**config.mk**
```make
export PLATFORM = ihp-sg13g2
export DESIGN_NAME = csi_slave_protocol_layer_flat
export DESIGN_NICKNAME = d
export VERILOG_FILES = /design/src/rtl/csi_slave_protocol_layer_if.sv /design/src/rtl/csi_slave_protocol_layer.sv /design/src/flat_wrapper.sv
export SDC_FILE = /design/constraint.sdc
export NUM_CORES = 1
export LEC_CHECK = 0
export BUFFER_PORTS_ARGS = -buffer_cell sg13g2_buf_2
export CORE_ASPECT_RATIO = 0.5
export CORE_MARGIN = 24
export CORE_UTILIZATION = 60
export DETAILED_ROUTE_END_ITERATION = 6
export PLACE_DENSITY = 0.8
export REMOVE_ABC_BUFFERS = 1
export SLEW_MARGIN = 20
export SYNTH_ARGS = -nofsm -noshare
export SYNTH_HDL_FRONTEND = slang
export SYNTH_SLANG_ARGS = --single-unit
```
**constraint.sdc**
```tcl
create_clock -name clk -period 5.28 [get_ports clk]
set_input_delay 0.528 -clock clk [delete_from_list [all_inputs] [get_ports clk]]
set_output_delay 0.528 -clock clk [all_outputs]
set_load 0.02 [all_outputs]
```
**src/rtl/csi_slave_protocol_layer_if.sv**
```systemverilog
// Byte-stream input and camera-style pixel output of the CSI-2 receive protocol layer.
// slave: the protocol layer itself; master: the byte source / pixel sink side.
interface csi_slave_protocol_layer_if;
    logic        in_valid;
    logic [7:0]  in_data;
    logic        vsync;
    logic        hsync;
    logic        data_valid;
    logic [13:0] data;
    logic [15:0] frame_num;
    logic        err_wc;
    logic        err_dt;
    logic        err_frame;
    logic        err_ecc;

    modport slave (
        input  in_valid, in_data,
        output vsync, hsync, data_valid, data, frame_num,
        output err_wc, err_dt, err_frame, err_ecc
    );

    modport master (
        output in_valid, in_data,
        input  vsync, hsync, data_valid, data, frame_num,
        input  err_wc, err_dt, err_frame, err_ecc
    );
endinterface

```
**src/rtl/csi_slave_protocol_layer.sv**
```systemverilog
// CSI-2 receive protocol layer: parses FS/FE short packets and RAW14 long packets into 14-bit pixels.
// Optional header ECC byte check is enabled by defining CSI_SLAVE_ECC_CHECK_EN.
//
// state      | meaning
// ST_HDR     | collecting the 4 header bytes, decode on byte 3
// ST_PAYLOAD | consuming RAW14 payload in 7-byte groups
// ST_SKIP    | discarding the word count of a rejected long packet
module csi_slave_protocol_layer #(
    parameter int         IMAGE_LINES           = 4,
    parameter int         IMAGE_LINE_PIXELS     = 8,
    parameter logic [1:0] VIRTUAL_CHANNEL       = 2'd0,
    parameter logic [7:0] ECC                   = 8'h00,
    parameter logic [5:0] FRAME_START_DATA_TYPE = 6'h00,
    parameter logic [5:0] FRAME_END_DATA_TYPE   = 6'h01,
    parameter logic [5:0] PIXEL14BITS_DATA_TYPE = 6'h2D
) (
    input  logic                       clk,
    input  logic                       rst,
    csi_slave_protocol_layer_if.slave  bus
);

    localparam int PAYLOAD_WC = IMAGE_LINES * (IMAGE_LINE_PIXELS / 4) * 7;
    localparam int PIX_W      = (IMAGE_LINE_PIXELS > 1) ? $clog2(IMAGE_LINE_PIXELS) : 1;
    localparam int LINE_W     = $clog2(IMAGE_LINES + 1);

    localparam logic [PIX_W-1:0]  PIX_LAST     = PIX_W'(IMAGE_LINE_PIXELS - 1);
    localparam logic [LINE_W-1:0] LINE_FULL    = LINE_W'(IMAGE_LINES);
    localparam logic [15:0]       PAYLOAD_WC16 = 16'(PAYLOAD_WC);

    typedef enum logic [1:0] {
        ST_HDR,
        ST_PAYLOAD,
        ST_SKIP
    } state_t;

    state_t            state;
    logic [1:0]        hdr_idx;
    logic [7:0]        hdr_b0;
    logic [7:0]        hdr_b1;
    logic [7:0]        hdr_b2;
    logic [15:0]       byte_cnt;
    logic [2:0]        grp_idx;
    logic [23:0]       grp_tail;
    logic [7:0]        grp_msb [3];
    logic [13:0]       emit_pix [4];
    logic [1:0]        emit_idx;
    logic              emit_busy;
    logic [PIX_W-1:0]  pix_cnt;
    logic [LINE_W-1:0] line_cnt;

    logic        vsync_q;
    logic        hsync_q;
    logic        dv_q;
    logic [13:0] data_q;
    logic [15:0] frame_num_q;
    logic        err_wc_q;
    logic        err_dt_q;
    logic        err_frame_q;
    logic        err_ecc_q;

    logic [1:0]  hdr_vc;
    logic [5:0]  hdr_dt;
    logic [15:0] hdr_wc;
    logic        hdr_long;
    logic        hdr_vc_ok;
    logic        grp_done;
    logic        emit_now;
    logic        ecc_ok;
    logic [13:0] new_pix [4];
    logic [13:0] pix_out;

    assign hdr_vc    = hdr_b0[7:6];
    assign hdr_dt    = hdr_b0[5:0];
    assign hdr_wc    = {hdr_b2, hdr_b1};
    assign hdr_long  = (hdr_dt >= 6'h10);
    assign hdr_vc_ok = (hdr_vc == VIRTUAL_CHANNEL);

`ifdef CSI_SLAVE_ECC_CHECK_EN
    assign ecc_ok = (bus.in_data == ECC);
`else
    logic unused_ecc;
    assign unused_ecc = ^ECC;
    assign ecc_ok     = 1'b1;
`endif

    // Pixel 3's MSB byte is the 7th group byte, still on the input when the group completes.
    assign grp_done   = bus.in_valid && (state == ST_PAYLOAD) && (grp_idx == 3'd6);
    assign new_pix[0] = {grp_msb[0], grp_tail[5:0]};
    assign new_pix[1] = {grp_msb[1], grp_tail[11:6]};
    assign new_pix[2] = {grp_msb[2], grp_tail[17:12]};
    assign new_pix[3] = {bus.in_data, grp_tail[23:18]};

    assign emit_now = grp_done || emit_busy;
    assign pix_out  = grp_done ? new_pix[0] : emit_pix[emit_idx];

    always_ff @(posedge clk or posedge rst) begin
        if (rst) begin
            state       <= ST_HDR;
            hdr_idx     <= 2'd0;
            hdr_b0      <= 8'd0;
            hdr_b1      <= 8'd0;
            hdr_b2      <= 8'd0;
            byte_cnt    <= 16'd0;
            grp_idx     <= 3'd0;
            grp_tail    <= 24'd0;
            for (int i = 0; i < 3; i++) grp_msb[i] <= 8'd0;
            for (int i = 0; i < 4; i++) emit_pix[i] <= 14'd0;
            emit_idx    <= 2'd0;
            emit_busy   <= 1'b0;
            pix_cnt     <= '0;
            line_cnt    <= '0;
            vsync_q     <= 1'b0;
            hsync_q     <= 1'b0;
            dv_q        <= 1'b0;
            data_q      <= 14'd0;
            frame_num_q <= 16'd0;
            err_wc_q    <= 1'b0;
            err_dt_q    <= 1'b0;
            err_frame_q <= 1'b0;
            err_ecc_q   <= 1'b0;
        end else begin
            err_wc_q    <= 1'b0;
            err_dt_q    <= 1'b0;
            err_frame_q <= 1'b0;
            err_ecc_q   <= 1'b0;

            if (grp_done) begin
                for (int i = 0; i < 4; i++) emit_pix[i] <= new_pix[i];
                emit_idx  <= 2'd1;
                emit_busy <= 1'b1;
            end else if (emit_busy) begin
                emit_idx <= emit_idx + 2'd1;
                if (emit_idx == 2'd3) emit_busy <= 1'b0;
            end

            // HSync holds through gaps between groups of the same line, drops only at line end.
            if (emit_now) begin
                dv_q    <= 1'b1;
                data_q  <= pix_out;
                hsync_q <= 1'b1;
                if (pix_cnt == PIX_LAST) begin
                    pix_cnt <= '0;
                    if (line_cnt != LINE_FULL) line_cnt <= line_cnt + 1'b1;
                end else begin
                    pix_cnt <= pix_cnt + 1'b1;
                end
            end else begin
                dv_q    <= 1'b0;
                hsync_q <= (pix_cnt != '0);
            end

            if (bus.in_valid) begin
                case (state)
                    ST_HDR: begin
                        hdr_idx <= hdr_idx + 2'd1;
                        case (hdr_idx)
                            2'd0:    hdr_b0 <= bus.in_data;
                            2'd1:    hdr_b1 <= bus.in_data;
                            2'd2:    hdr_b2 <= bus.in_data;
                            default: ;
                        endcase
                        if (hdr_idx == 2'd3) begin
                            if (!ecc_ok) begin
                                err_ecc_q <= 1'b1;
                                if (hdr_long && (hdr_wc != 16'd0)) begin
                                    state    <= ST_SKIP;
                                    byte_cnt <= hdr_wc;
                                end
                            end else if (hdr_vc_ok && (hdr_dt == FRAME_START_DATA_TYPE)) begin
                                frame_num_q <= hdr_wc;
                                err_frame_q <= vsync_q;
                                vsync_q     <= 1'b1;
                                pix_cnt     <= '0;
                                line_cnt    <= '0;
                            end else if (hdr_vc_ok && (hdr_dt == FRAME_END_DATA_TYPE)) begin
                                vsync_q     <= 1'b0;
                                err_frame_q <= !vsync_q || (hdr_wc != frame_num_q) ||
                                               (line_cnt < LINE_FULL);
                            end else if (hdr_vc_ok && (hdr_dt == PIXEL14BITS_DATA_TYPE)) begin
                                if (hdr_wc == PAYLOAD_WC16) begin
                                    state       <= ST_PAYLOAD;
                                    byte_cnt    <= hdr_wc;
                                    grp_idx     <= 3'd0;
                                    err_frame_q <= !vsync_q;
                                end else begin
                                    err_wc_q <= 1'b1;
                                    if (hdr_wc != 16'd0) begin
                                        state    <= ST_SKIP;
                                        byte_cnt <= hdr_wc;
                                    end
                                end
                            end else begin
                                err_dt_q <= 1'b1;
                                if (hdr_long && (hdr_wc != 16'd0)) begin
                                    state    <= ST_SKIP;
                                    byte_cnt <= hdr_wc;
                                end
                            end
                        end
                    end
                    ST_PAYLOAD: begin
                        case (grp_idx)
                            3'd0:    grp_tail[7:0]   <= bus.in_data;
                            3'd1:    grp_tail[15:8]  <= bus.in_data;
                            3'd2:    grp_tail[23:16] <= bus.in_data;
                            3'd3:    grp_msb[0]      <= bus.in_data;
                            3'd4:    grp_msb[1]      <= bus.in_data;
                            3'd5:    grp_msb[2]      <= bus.in_data;
                            default: ;
                        endcase
                        grp_idx  <= (grp_idx == 3'd6) ? 3'd0 : grp_idx + 3'd1;
                        byte_cnt <= byte_cnt - 16'd1;
                        if (byte_cnt == 16'd1) state <= ST_HDR;
                    end
                    ST_SKIP: begin
                        byte_cnt <= byte_cnt - 16'd1;
                        if (byte_cnt == 16'd1) state <= ST_HDR;
                    end
                    default: state <= ST_HDR;
                endcase
            end
        end
    end

    assign bus.vsync      = vsync_q;
    assign bus.hsync      = hsync_q;
    assign bus.data_valid = dv_q;
    assign bus.data       = data_q;
    assign bus.frame_num  = frame_num_q;
    assign bus.err_wc     = err_wc_q;
    assign bus.err_dt     = err_dt_q;
    assign bus.err_frame  = err_frame_q;
    assign bus.err_ecc    = err_ecc_q;

endmodule

```
**src/flat_wrapper.sv**
```systemverilog
// flat-port wrapper written by rule: the top's interface ports become plain ports
module csi_slave_protocol_layer_flat 
#(
    parameter int         IMAGE_LINES           = 4,
    parameter int         IMAGE_LINE_PIXELS     = 8,
    parameter logic [1:0] VIRTUAL_CHANNEL       = 2'd0,
    parameter logic [7:0] ECC                   = 8'h00,
    parameter logic [5:0] FRAME_START_DATA_TYPE = 6'h00,
    parameter logic [5:0] FRAME_END_DATA_TYPE   = 6'h01,
    parameter logic [5:0] PIXEL14BITS_DATA_TYPE = 6'h2D
)
  (clk, rst, bus_in_valid, bus_in_data, bus_vsync, bus_hsync, bus_data_valid, bus_data, bus_frame_num, bus_err_wc, bus_err_dt, bus_err_frame, bus_err_ecc);
  csi_slave_protocol_layer_if bus_i ();
  input  logic clk;
  input  logic rst;
  input wire logic [$bits(bus_i.in_valid)-1:0] bus_in_valid;
  input wire logic [$bits(bus_i.in_data)-1:0] bus_in_data;
  output wire logic [$bits(bus_i.vsync)-1:0] bus_vsync;
  output wire logic [$bits(bus_i.hsync)-1:0] bus_hsync;
  output wire logic [$bits(bus_i.data_valid)-1:0] bus_data_valid;
  output wire logic [$bits(bus_i.data)-1:0] bus_data;
  output wire logic [$bits(bus_i.frame_num)-1:0] bus_frame_num;
  output wire logic [$bits(bus_i.err_wc)-1:0] bus_err_wc;
  output wire logic [$bits(bus_i.err_dt)-1:0] bus_err_dt;
  output wire logic [$bits(bus_i.err_frame)-1:0] bus_err_frame;
  output wire logic [$bits(bus_i.err_ecc)-1:0] bus_err_ecc;
  assign bus_i.in_valid = bus_in_valid;
  assign bus_i.in_data = bus_in_data;
  assign bus_vsync = bus_i.vsync;
  assign bus_hsync = bus_i.hsync;
  assign bus_data_valid = bus_i.data_valid;
  assign bus_data = bus_i.data;
  assign bus_frame_num = bus_i.frame_num;
  assign bus_err_wc = bus_i.err_wc;
  assign bus_err_dt = bus_i.err_dt;
  assign bus_err_frame = bus_i.err_frame;
  assign bus_err_ecc = bus_i.err_ecc;
  csi_slave_protocol_layer #(.IMAGE_LINES(IMAGE_LINES), .IMAGE_LINE_PIXELS(IMAGE_LINE_PIXELS), .VIRTUAL_CHANNEL(VIRTUAL_CHANNEL), .ECC(ECC), .FRAME_START_DATA_TYPE(FRAME_START_DATA_TYPE), .FRAME_END_DATA_TYPE(FRAME_END_DATA_TYPE), .PIXEL14BITS_DATA_TYPE(PIXEL14BITS_DATA_TYPE)) u_core (.clk(clk), .rst(rst), .bus(bus_i));
endmodule
```
**ihp-sg13g2_excerpts/config.mk**
```make
# Excerpt of ihp-sg13g2/config.mk
# The design's config.mk overrides what is set with ?=.
export DONT_USE_CELLS += \
sg13g2_lgcp_1 \
sg13g2_sighold \
sg13g2_slgcp_1 \
sg13g2_dfrbp_2
export IO_PLACER_V ?= Metal2
export IO_PLACER_H ?= Metal3
export MIN_ROUTING_LAYER    ?= Metal2
export MAX_ROUTING_LAYER    ?= Metal5
```
**ihp-sg13g2_excerpts/tech.lef**
```lef
# Excerpt of ihp-sg13g2/lef/sg13g2_tech.lef
LAYER Metal2
  TYPE ROUTING ;
  DIRECTION VERTICAL ;
  PITCH 0.48 ;
  WIDTH 0.20 ;
END Metal2
LAYER Metal3
  TYPE ROUTING ;
  DIRECTION HORIZONTAL ;
  PITCH 0.42 ;
  WIDTH 0.20 ;
END Metal3
LAYER Metal4
  TYPE ROUTING ;
  DIRECTION VERTICAL ;
  PITCH 0.48 ;
  WIDTH 0.20 ;
END Metal4
LAYER Metal5
  TYPE ROUTING ;
  DIRECTION HORIZONTAL ;
  PITCH 0.42 ;
  WIDTH 0.20 ;
END Metal5
# Excerpt of ihp-sg13g2/lef/sg13g2_stdcell.lef
SITE CoreSite
  CLASS CORE ;
  SIZE 0.48 BY 3.78 ;
END CoreSite
```
**ihp-sg13g2_excerpts/setRC.tcl**
```tcl
# Excerpt of ihp-sg13g2/setRC.tcl
# kohm/um and pF/um, for estimates until the routed wires are extracted.
set_layer_rc -layer Metal2 -resistance 2.53519E-03 -capacitance 1.69121E-04
set_layer_rc -layer Metal3 -resistance 1.54329E-03 -capacitance 1.82832E-04
set_layer_rc -layer Metal4 -resistance 6.31424E-04 -capacitance 1.66454E-04
set_layer_rc -layer Metal5 -resistance 6.84051E-04 -capacitance 8.57431E-05
set_wire_rc -signal -resistance 2.07259E-03 -capacitance 1.73072E-04
set_wire_rc -clock -resistance 2.48603E-03 -capacitance 1.44812E-04
```
**ihp-sg13g2_excerpts/cells.lib**
```liberty
/* Excerpt of the cell library that the flow read, with its values unchanged. It holds, for a
   selection of cell families, the type with the most total area after synthesis of run 1. Some
   cells of the worst setup path after synthesis of run 1 are included. Some of that path's arcs
   have their delay table, in full. Other cells, attributes and tables are omitted. */
/* ihp-sg13g2/lib/sg13g2_stdcell_typ_1p20V_25C.lib */
library (sg13g2_stdcell_typ_1p20V_25C) {
  delay_model : table_lookup;
  capacitive_load_unit (1,pf);
  leakage_power_unit : "1pW";
  time_unit : "1ns";
  voltage_unit : "1V";
  nom_temperature : 25;
  nom_voltage : 1.2;
  operating_conditions (sg13g2_stdcell_typ_1p20V_25C) {
    process : 1;
    temperature : 25;
    voltage : 1.2;
  }
  lu_table_template (TIMING_DELAY_7x7ds1) {
    variable_1 : input_net_transition;
    variable_2 : total_output_net_capacitance;
  }
  cell (sg13g2_and2_2) {
    area : 10.8864;
    pin (X) {
      direction : "output";
      function : "(A*B)";
      timing () {
        related_pin : "B";
        timing_sense : positive_unate;
        timing_type : combinational;
        cell_rise (TIMING_DELAY_7x7ds1) {
          index_1 ("0.0186, 0.0966, 0.174, 0.3294, 0.6408, 1.263, 2.5074");
          index_2 ("0.001, 0.0468, 0.078, 0.1296, 0.216, 0.36, 0.6");
          values ( \
            "0.0863817, 0.164218, 0.208246, 0.280281, 0.400073, 0.599395, 0.931629", \
            "0.119986, 0.198528, 0.24261, 0.314469, 0.434329, 0.633674, 0.965843", \
            "0.144608, 0.224905, 0.269037, 0.341002, 0.460875, 0.660283, 0.993076", \
            "0.181627, 0.265615, 0.309697, 0.381248, 0.500942, 0.700111, 1.03208", \
            "0.235511, 0.327055, 0.370792, 0.442369, 0.561368, 0.760781, 1.09274", \
            "0.307934, 0.414085, 0.460001, 0.531162, 0.650285, 0.849322, 1.18049", \
            "0.403586, 0.532255, 0.582371, 0.656539, 0.775702, 0.97391, 1.30546" \
          );
        }
      }
    }
    pin (A) {
      direction : "input";
      capacitance : 0.00253864;
    }
    pin (B) {
      direction : "input";
      capacitance : 0.00255322;
    }
  }
  cell (sg13g2_dfrbpq_1) {
    area : 48.9888;
    cell_leakage_power : 510.516;
    pin (Q) {
      direction : "output";
      function : "IQ";
    }
    pin (CLK) {
      direction : "input";
      capacitance : 0.00276968;
    }
    pin (D) {
      direction : "input";
      capacitance : 0.00141962;
    }
    pin (RESET_B) {
      direction : "input";
      capacitance : 0.00508666;
    }
    ff (IQ,IQN) {
      clear : "RESET_B'";
      clocked_on : "CLK";
      next_state : "D";
    }
  }
  cell (sg13g2_mux2_1) {
    area : 18.144;
    cell_leakage_power : 246.339;
    pin (X) {
      direction : "output";
      function : "(!S*A0)+(S*A1)";
    }
    pin (A0) {
      direction : "input";
      capacitance : 0.00278055;
    }
    pin (A1) {
      direction : "input";
      capacitance : 0.00288461;
    }
    pin (S) {
      direction : "input";
      capacitance : 0.00505031;
    }
  }
  cell (sg13g2_nor2_1) {
    area : 7.2576;
    pin (Y) {
      direction : "output";
      function : "!(A+B)";
      timing () {
        related_pin : "A";
        timing_sense : negative_unate;
        timing_type : combinational;
        cell_rise (TIMING_DELAY_7x7ds1) {
          index_1 ("0.0186, 0.0966, 0.174, 0.3294, 0.6408, 1.263, 2.5074");
          index_2 ("0.001, 0.0234, 0.039, 0.0648, 0.108, 0.18, 0.3");
          values ( \
            "0.0419479, 0.172917, 0.262696, 0.410879, 0.65908, 1.07259, 1.76256", \
            "0.0656106, 0.20404, 0.294121, 0.442904, 0.691418, 1.10509, 1.79543", \
            "0.078468, 0.231196, 0.322426, 0.471306, 0.720053, 1.13415, 1.82326", \
            "0.0942048, 0.278964, 0.376611, 0.528871, 0.778382, 1.19248, 1.88214", \
            "0.113173, 0.354733, 0.468592, 0.635964, 0.89528, 1.31255, 2.0027", \
            "0.138483, 0.462657, 0.607311, 0.806095, 1.09842, 1.54006, 2.23976", \
            "0.171975, 0.607649, 0.801928, 1.06065, 1.41535, 1.92632, 2.68189" \
          );
        }
      }
    }
    pin (A) {
      direction : "input";
      capacitance : 0.00304068;
    }
    pin (B) {
      direction : "input";
      capacitance : 0.00291906;
    }
  }
  cell (sg13g2_o21ai_1) {
    area : 9.072;
    cell_leakage_power : 126.64;
    pin (Y) {
      direction : "output";
      function : "!((A1+A2)*B1)";
    }
    pin (A1) {
      direction : "input";
      capacitance : 0.00337155;
    }
    pin (A2) {
      direction : "input";
      capacitance : 0.0033406;
    }
    pin (B1) {
      direction : "input";
      capacitance : 0.00320963;
    }
  }
}
```
Word-level counts from Yosys, hierarchy flattened
Cells that the tools add are included.

storage, ports and cells
  register bits = 196
  input bits = 11
  output and inout bits = 37
  word-level logic and storage cells = 173

operators by class
  add/subtract/negate cells = 6
  magnitude comparators = 3
  eq/ne operators = 27
  muxes and demuxes = 70
  bitwise logic cells = 1
  reduce and logical (&&, ||, !) cells = 37

operators by type and width
  cell                   count
  $mux 16                7
  $mux 3                 19
  $mux 14                3
  $pmux 16 s2            1
  $bmux 14 s2            1
  $mux 1                 27
  $reduce_and 3->1       9
  $reduce_and 7->1       3
  $mux 2                 10
  $eq 16x1->1 const B    1
  $eq 16x6->1 const B    1
  $ne 16x16->1           1
  $reduce_bool 16->1     1
  $sub 16x1->16 const B  1
  $eq 3x3->1 const B     4
  $add 3x1->3 const B    3
  $eq 2x2->1 const B     4
  $ne 2x1->1 const B     4
  $reduce_and 4->1       2
  $reduce_bool 2->1      4
  $eq 3x2->1 const B     2
  $eq 6x1->1 const B     1
  $eq 6x6->1 const B     1
  $ge 6x5->1 const B     1
  other kinds (21)       33

Logic depth before layout (Yosys ltp)
Gate-level depths: netlist of run 1.

  depth in word-level cells = 9
  mapped depth = 8
  depth with buffers taken out = 5

Worst setup path before layout of run 1
Ideal clock, no wire load.

  kind = input -> register
  start point = in bus_in_valid
  end point = reg u_core.frame_num_q[0], in the netlist u_core.bus.frame_num[0]
  setup time = 0.122 ns
  data arrival time = 1.260 ns
  data required time = 5.158 ns
  path slack = 3.898 ns
  stages on the path = 8
  buffers on the path = 3
  cell sequence = buf_8 -> nand2b_1 -> nor2_1 -> and2_2 -> and2_2 -> buf_8 -> buf_16 -> mux2_1

on the way
  longest elaborated chain between the ends = 1

ends and longest elaborated chain
  element                     line                             RTL
  start, declared             flat_wrapper.sv:16               input wire logic [$bits(bus_i.in_valid)-1:0] bus_in_valid;
  $reduce_and 4->1 (no line)  -
  end signal, assigned        csi_slave_protocol_layer.sv:170  frame_num_q <= hdr_wc;
  end, declared               csi_slave_protocol_layer.sv:55   logic [15:0] frame_num_q;

No other way between the ends.
A chain may end at the register's enable or synchronous reset.

Worst setup path in the final report of run 1
  start point = reg u_core.state[1]
  end point = reg u_core.byte_cnt[6]

on the way
  longest elaborated chain between the ends = 4
  elaborated cells between the ends (all ways) = 12
  classes of those cells = eq/ne: 7; mux: 1; reduce/logical: 4

ends and longest elaborated chain
  element                                   line                             RTL
  start, declared                           csi_slave_protocol_layer.sv:36   state_t state;
  start signal, assigned                    csi_slave_protocol_layer.sv:98   state <= ST_HDR;
  start signal, assigned                    csi_slave_protocol_layer.sv:166  state <= ST_SKIP;
  start signal, assigned                    csi_slave_protocol_layer.sv:181  state <= ST_PAYLOAD;
  $eq 2x2->1 or $eq 2x1->1 (tied branches)  csi_slave_protocol_layer.sv:153  case (state)
  $reduce_or 2->1 (no line)                 -
  $reduce_bool 2->1 (no line)               -
  $reduce_and 7->1 (no line)                -
  end signal, assigned                      csi_slave_protocol_layer.sv:167  byte_cnt <= hdr_wc;
  end signal, assigned                      csi_slave_protocol_layer.sv:182  byte_cnt <= hdr_wc;
  end signal, assigned                      csi_slave_protocol_layer.sv:189  byte_cnt <= hdr_wc;
  end, declared                             csi_slave_protocol_layer.sv:41   logic [15:0] byte_cnt;

Several ways; a longest one is shown, not always the timed one.

Use of the excerpt's cells after synthesis of run 1
cells by type
  cell                           count  total area (um^2)
  dfrbpq_1                       196    9601.8
  mux2_1                         129    2340.6
  o21ai_1                        72     653.2
  nor2_1                         20     145.2
  and2_2                         2      21.8
  types not in the excerpt (34)  366    4312.6
  total                          785    17075.1

Slew, load and delay along the worst setup path after synthesis of run 1
Ideal clock, no wire load.

start of the path
  kind = input -> register
  input arrival = 0.5280 ns

arc by arc
  cell      timing arc  edge in and out  input transition (ns)  output load (pF)  arc delay (ns)
  buf_8     A->X        rise->rise       0.0000                 0.0183            0.0536
  nand2b_1  B->Y        rise->fall       0.0218                 0.0086            0.0709
  nor2_1    A->Y        fall->rise       0.0636                 0.0051            0.0802
  and2_2    A->X        rise->rise       0.0698                 0.0087            0.1191
  and2_2    B->X        rise->rise       0.0382                 0.0087            0.1079
  buf_8     A->X        rise->rise       0.0376                 0.0449            0.0823
  buf_16    A->X        rise->rise       0.0363                 0.0510            0.0745
  mux2_1    S->X        rise->fall       0.0274                 0.0014            0.1436

at the end point
  data arrival time = 1.2601 ns
  data required time = 5.1578 ns
  path slack = 3.8977 ns

==> results of run 1 <==
## routing by layer
metal | global-route usage [%] | up-vias | wire [um]
Metal1 | - | 3157 | -
Metal2 | 20.6 | 2987 | 15200
Metal3 | 12.7 | 180 | 12800
Metal4 | 0.311 | 0 | 1170
Metal5 | 0 | - | 0
## power breakdown
part           internal [mW]  switching [mW]
Clock                  0.901           0.452
Combinational          0.245           0.239
Sequential              2.25           0.135
## area by class of cell
class / count / area [um^2]
sequential: 196 / 9600
fill: 1112 / 8360
multi-input combinational: 482 / 6320
clock buffer: 49 / 1500
timing repair buffer: 132 / 1040
inverter: 35 / 196
clock inverter: 4 / 21.8
tie: 1 / 7.26
## worst paths after layout
| check | from | endpoint | slack [ns] | depth (start not counted) |
|---|---|---|---|---|
| max | u_core.state[1] | u_core.byte_cnt[6] | 3.35 | 9 |
| min | u_core.emit_pix[52] | u_core.emit_pix[52] | 0.30 | 2 |
| max reg2reg | u_core.state[1] | u_core.byte_cnt[6] | 3.35 | 9 |
| min reg2reg | u_core.emit_pix[52] | u_core.emit_pix[52] | 0.30 | 2 |
| max in group asynchronous | rst | u_core.bus.data[4] | 3.70 | 6 |
| min in group asynchronous | rst | u_core.bus.data[9] | 0.48 | 2 |
## cell families after synthesis
| logic type | after synthesis | synth area share, % |
|---|---|---|
| flops | 196 | 56.2 |
| compound gates | 122 | 6.79 |
| mux | 145 | 17.1 |
| simple gates | 191 | 11.1 |
| other cells | 1 | 0.0425 |
| xor+xnor | 24 | 2.04 |
| buf+inv | 106 | 6.72 |
## metrics by stage
stage	power, mW	area [um^2]
floorplan	2.72	16100
global placement	2.85	17200
detailed placement	2.87	17200
CTS	4.22	18700
global route	4.36	18700
finish	4.22	18700
## cells in the final DEF, fill, tap and decap left out, types with 4 or more instances in the layout
master / synthesis / layout
dfrbpq_1: 196 / 196
mux2_1: 129 / 129
buf_1: 21 / 86
o21ai_1: 72 / 72
buf_2: 18 / 46
nand2_1: 37 / 37
inv_1: 32 / 36
a21oi_1: 34 / 34
buf_8: 12 / 33
nand3_1: 22 / 22
nor2_1: 20 / 20
nor2b_1: 18 / 18
buf_16: 2 / 16
xor2_1: 15 / 15
mux4_1: 14 / 14
nand4_1: 12 / 12
nor3_1: 11 / 11
xnor2_1: 9 / 9
a21o_1: 9 / 9
nor3_2: 8 / 8
or3_1: 8 / 8
or2_1: 8 / 8
and3_1: 8 / 8
nor4_1: 7 / 7
nand2b_1: 6 / 6
nor4_2: 5 / 5
and2_1: 5 / 5
a22oi_1: 5 / 5
nor2_2: 4 / 4
nand3b_1: 4 / 4
## registers in the layout, indices dropped and copies added, names as in the netlist, 8 cells and up
name / cells
u_core.hdr_b1: 8
u_core.hdr_b2: 8
u_core.emit_pix: 56
u_core.byte_cnt: 16
u_core.grp_tail: 24
u_core.grp_msb: 24
u_core.hdr_b0: 8
u_core.bus.frame_num: 16
u_core.bus.data: 14
## worst min-delay path: cells and delay by family (launching register included)
kind                   cells  cell delay, ns
DFF                        1            0.17
buffers and inverters      1            0.04
AOI/OAI and AO/OA          1            0.05
==> metrics.txt, run 1 <==
post-synth cell types=39; Setup CP Type=register to register; first-pass GRT wire length=47.0 mm; worst slew pin tran=0.581 ns; synthesized flop and latch total=a little under 200; final hold violations=0; # rows=30; # diodes=0; CP Cell Sequence=buf_1 > or2_1 > nor4_2 > a221oi_1 > buf_1 > buf_1 > buf_1 > nand3_1 > a22oi_1; Die Y-Extent=~170 um; RSZ-0062 raised after global routing=no; YS warnings=1; Die ar.=~48,000 um^2; placed cell count=between 800 and 900; Buffers on Ports=46; failing checks=fanout limit; most numerous cell in the Yosys netlist=dfrbpq_1; DRT antenna net count=0; worst slack, placed=around 3.1 ns; top_reg_cell synth=dfrbpq_1; DRC Markers=0; placed wire-length estimate=20.6 mm; cell area after synthesis=about 17,000 um^2; post-synth top area cell=dfrbpq_1; total setup buffers inserted after CTS=0; H-tree depth=5; Num CTS Buffers=49; Util after Layout=69.1%; CP top delay family=buffers and inverters; endpoints failing setup=0; CP max stage delay=approximately 0.28 ns; Rel. slew slack=between 70% and 80%; Slew Limit Fails=0; Clk pin slew, worst setup/hold paths=0.03 ns; vias per inst=around 7; Pwr Density=226 nW/um^2; Seq/Total Area, Yosys=a little under three fifths; via count=between 6,000 and 7,000; Global Route Usage Sum=~8%; I/O pin count=between 40 and 50; CTS tree=built; Crit-path slowest cell=a221oi_1; Area contributors post-synth=dfrbpq_1, mux2_1, o21ai_1, mux4_1, a21oi_1; worst skew pair latency=roughly 0.38 ns; Hold Crit Class=register to register; max-fanout violation count=1; share of layout cells above drive strength 1=a little over an eighth; Max VDD drop=between 1500 and 2000 uV; leakage=668 nW; Final min period=between 1.5 and 2 ns; layout net count=908; Routed WL=29.2 mm; initial antenna violation count=0; f_max=518 MHz; setup ws final=3.35 ns; Hold-fix buffers, CTS=0; Arrival @ worst endpoint=between 2 and 2.5 ns; Setup TNS Final=0 ns; Worst Path Buf+Inv=4; Max Fanout on Critical Path=8; Post-Syn Area per Cell=around 22 um^2; DR pass1 iterations=5; top-area cell type share of the netlist area=roughly 56%; clk buf depth=3; CP endpoint kind=register; Final Wtd Congestion=roughly 0.45; element type at the critical path start=register; # clock sinks=between 150 and 200; worst hold margin=around 0.3 ns; cts repair resizes=0; DRT iter0 DRCs=around 440; largest net degree at the start of global routing=17; Root Driver=buf_8; core area=between 20,000 and 30,000 um^2; skew final=0.0133 ns; Starting Density=a little over three fifths; die width=between 200 and 300 um; Max-cap violations=0; vias in the first global route=approximately 6,600; Overflow after GRT=0; top cells by count, synth=dfrbpq_1, mux2_1, o21ai_1; # Taps=0; cells after synthesis=between 700 and 800; fin cells=between 800 and 900; Crit path required time=5.52 ns; CP most frequent cell=buf_1; Tcrit/Tclk final=a little over a third; wire per inst=between 30 and 40 um; Area growth syn-to-layout=9.47%; status=finished, violations left
Power figures use the tool's default switching activity.
==> inputs of run 2 (changes only) <==
--- a/config.mk
+++ b/config.mk
@@ -8,9 +8,9 @@
 export BUFFER_PORTS_ARGS = -buffer_cell sg13g2_buf_2
 export CORE_ASPECT_RATIO = 0.5
 export CORE_MARGIN = 24
-export CORE_UTILIZATION = 60
+export CORE_UTILIZATION = 54
 export DETAILED_ROUTE_END_ITERATION = 6
-export PLACE_DENSITY = 0.8
+export PLACE_DENSITY = 0.75
 export REMOVE_ABC_BUFFERS = 1
 export SLEW_MARGIN = 20
 export SYNTH_ARGS = -nofsm -noshare
==> constraint.sdc (replaced) <==
create_clock -name clk -period 1.65 [get_ports clk]
set_input_delay 0.165 -clock clk [delete_from_list [all_inputs] [get_ports clk]]
set_output_delay 0.165 -clock clk [all_outputs]
set_load 0.02 [all_outputs]
==> run 2 against run 1 <==
Compared with the run above: clock skew fell by 0.0025 ns; sequential power rose to 3.2 times the previous value; critical endpoint unchanged; count of clock-buffer cells in the layout did not move; critical path depth fell by 1; sequential cell count did not move; worst setup slack got worse by 3.2 ns; the run still ends with fanout limit unresolved; core utilization fell by 5.7 points.
==> metrics.txt, run 2 (synthesized netlist as in run 1, its figures left out) <==
die width=299 um; f_max=between 600 and 700 MHz; Die ar.=52,000 um^2; Rel. slew slack=a little under nine tenths; Final Wtd Congestion=0.475; # Taps=0; Die Y-Extent=between 150 and 200 um; Worst Reg-to-Reg Cells=8; Routed WL=about 29 mm; Num CTS Buffers=49; Max VDD drop=between 10,000 and 15,000 uV; Buffers on Ports=between 40 and 50; GR Layer Usage Metal4=less than 1%; # diodes=0; worst hold path startpoint=bus_in_data[4]; Slew Limit Fails=0; Top Registers=u_core.emit_pix x56, u_core.grp_msb x24, u_core.grp_tail x24; R2R setup slack=a little under 0.2 ns; # rows=32; Starting Density=between 50% and 60%; Util after Layout=between 60% and 70%; Reg with most FFs=u_core.emit_pix; layout net count=945; Crit-path slowest cell=dfrbpq_1; vias per inst=6.87; leakage=~850 nW; placed wire-length estimate=21.0 mm; worst slew pin tran=about 0.35 ns; CP Cell Sequence=buf_1 > or2_1 > nor4_2 > a221oi_1 > buf_2 > buf_1 > nand3_1 > a22oi_1; Area growth syn-to-layout=12.8%; status=finished, violations left; Clk pin slew, worst setup/hold paths=0.03 ns; Global Route Usage Sum=7.48%; DRT iter0 DRCs=350; DRC Markers=0; share of layout cells above drive strength 1=16.6%; CP most frequent cell=buf_1; CP max stage delay=approximately 0.21 ns; I/O pin count=48; max FFs per register=between 50 and 60; largest net degree at the start of global routing=17; Max-cap violations=0; clk buf depth=3; DRT antenna net count=0; Pwr Density=704 nW/um^2; Setup CP Type=register to register; Final min period=about 1.5 ns; Tcrit/Tclk final=between 80% and 90%; first-pass GRT wire length=46.8 mm; Hold Crit Class=primary input to register; grt Metal2 use=around a fifth; total setup buffers inserted after CTS=0; Arrival @ worst endpoint=approximately 1.7 ns; max-fanout violation count=1; worst hold margin=about 0.034 ns; Metal3 Usage GRT=about an eighth; endpoints failing setup=0; H-tree depth=5; Max Fanout on Critical Path=8; final hold violations=0; placed cell count=876; RSZ-0062 raised after global routing=no; wire per inst=about 31 um; Hold EP=u_core.hdr_b2[4]; worst skew pair latency=between 0.3 and 0.4 ns; element type at the critical path start=register; Overflow after GRT=0; Hold Path Stages=2; core area=30,400 um^2; # clock sinks=roughly 200; R2R Path Start=u_core.state[0]; commonest non-fill, non-tap cell in the layout=dfrbpq_1; via count=between 6,000 and 7,000; Root Driver=buf_8; reg2reg end=u_core.byte_cnt[6]; most frequent cells in the layout=dfrbpq_1, mux2_1, buf_1, o21ai_1, buf_2; fin cells=around 940; GRT busiest layer=Metal2; initial antenna violation count=0; skew final=~0.011 ns; failing checks=fanout limit; DR pass1 iterations=4; Crit path required time=roughly 1.9 ns; vias in the first global route=around 6,800; CP endpoint kind=register; cts repair resizes=0; CTS tree=built
[run 2: cell types whose count changed in the layout (fill, tap and decap cells not counted), sizes merged]
cell / change
dlygate4sd3: +7
buf: +30
[run 2: how the worst max path moves through the flow]
stage / from / slack (ns) / endpoint / depth (start not counted)
floorplan: rst / -2.05 / u_core.bus.data[0] / 1
global placement: u_core.state[0] / 0.29 / u_core.byte_cnt[12] / 8
detailed placement: u_core.state[0] / 0.23 / u_core.byte_cnt[13] / 8
CTS: u_core.state[0] / 0.21 / u_core.byte_cnt[13] / 8
global route: u_core.state[0] / 0.05 / u_core.byte_cnt[6] / 8
finish: u_core.state[0] / 0.19 / u_core.byte_cnt[6] / 8
[run 2: metrics by stage]
stage / total power, mW / area (um^2) / worst slack, ns / TNS [ns]
after detailed placement: 9.23 / 17600 / 0.233 / 0
after global routing: 14.0 / 19300 / 0.0455 / 0
after floorplan: 8.72 / 16100 / -2.05 / -502.16
after global placement: 9.18 / 17600 / 0.285 / 0
after CTS: 13.6 / 19200 / 0.206 / 0
final: 13.5 / 19300 / 0.193 / 0
[run 2: metal layers]
| layer | routed length [um] | up-vias |
|---|---|---|
| Metal5 | 43 | - |
| Metal2 | 15900 | 3064 |
| Metal3 | 12600 | 142 |
| Metal1 | - | 3222 |
| Metal4 | 764 | 2 |
[run 2: area by class of cell]
cell class	instances	area [um^2]
Timing Repair Buffer	169	1600
Tie cell	1	7.26
Clock inverter	4	21.8
Sequential cell	196	9600
Multi-Input combinational cell	482	6320
Clock buffer	49	1500
Inverter	35	196
Fill cell	1374	11100
[run 2: what timing repair did]
item,in CTS,in global routing
endpoints found under the setup margin,0,0
hold endpoints to repair,8,5
hold buffers,4,3
[run 2: power breakdown]
| part | switching [mW] | internal (mW) |
|---|---|---|
| logic | 0.811 | 0.822 |
| registers | 0.377 | 7.18 |
| clock network | 1.47 | 2.88 |
[run 2: critical path, delay by kind of cell (launching register included)]
kind	cells	cell delay, ns
simple gates	3	0.35
buf+inv	3	0.48
compound gates	2	0.29
flops	1	0.21
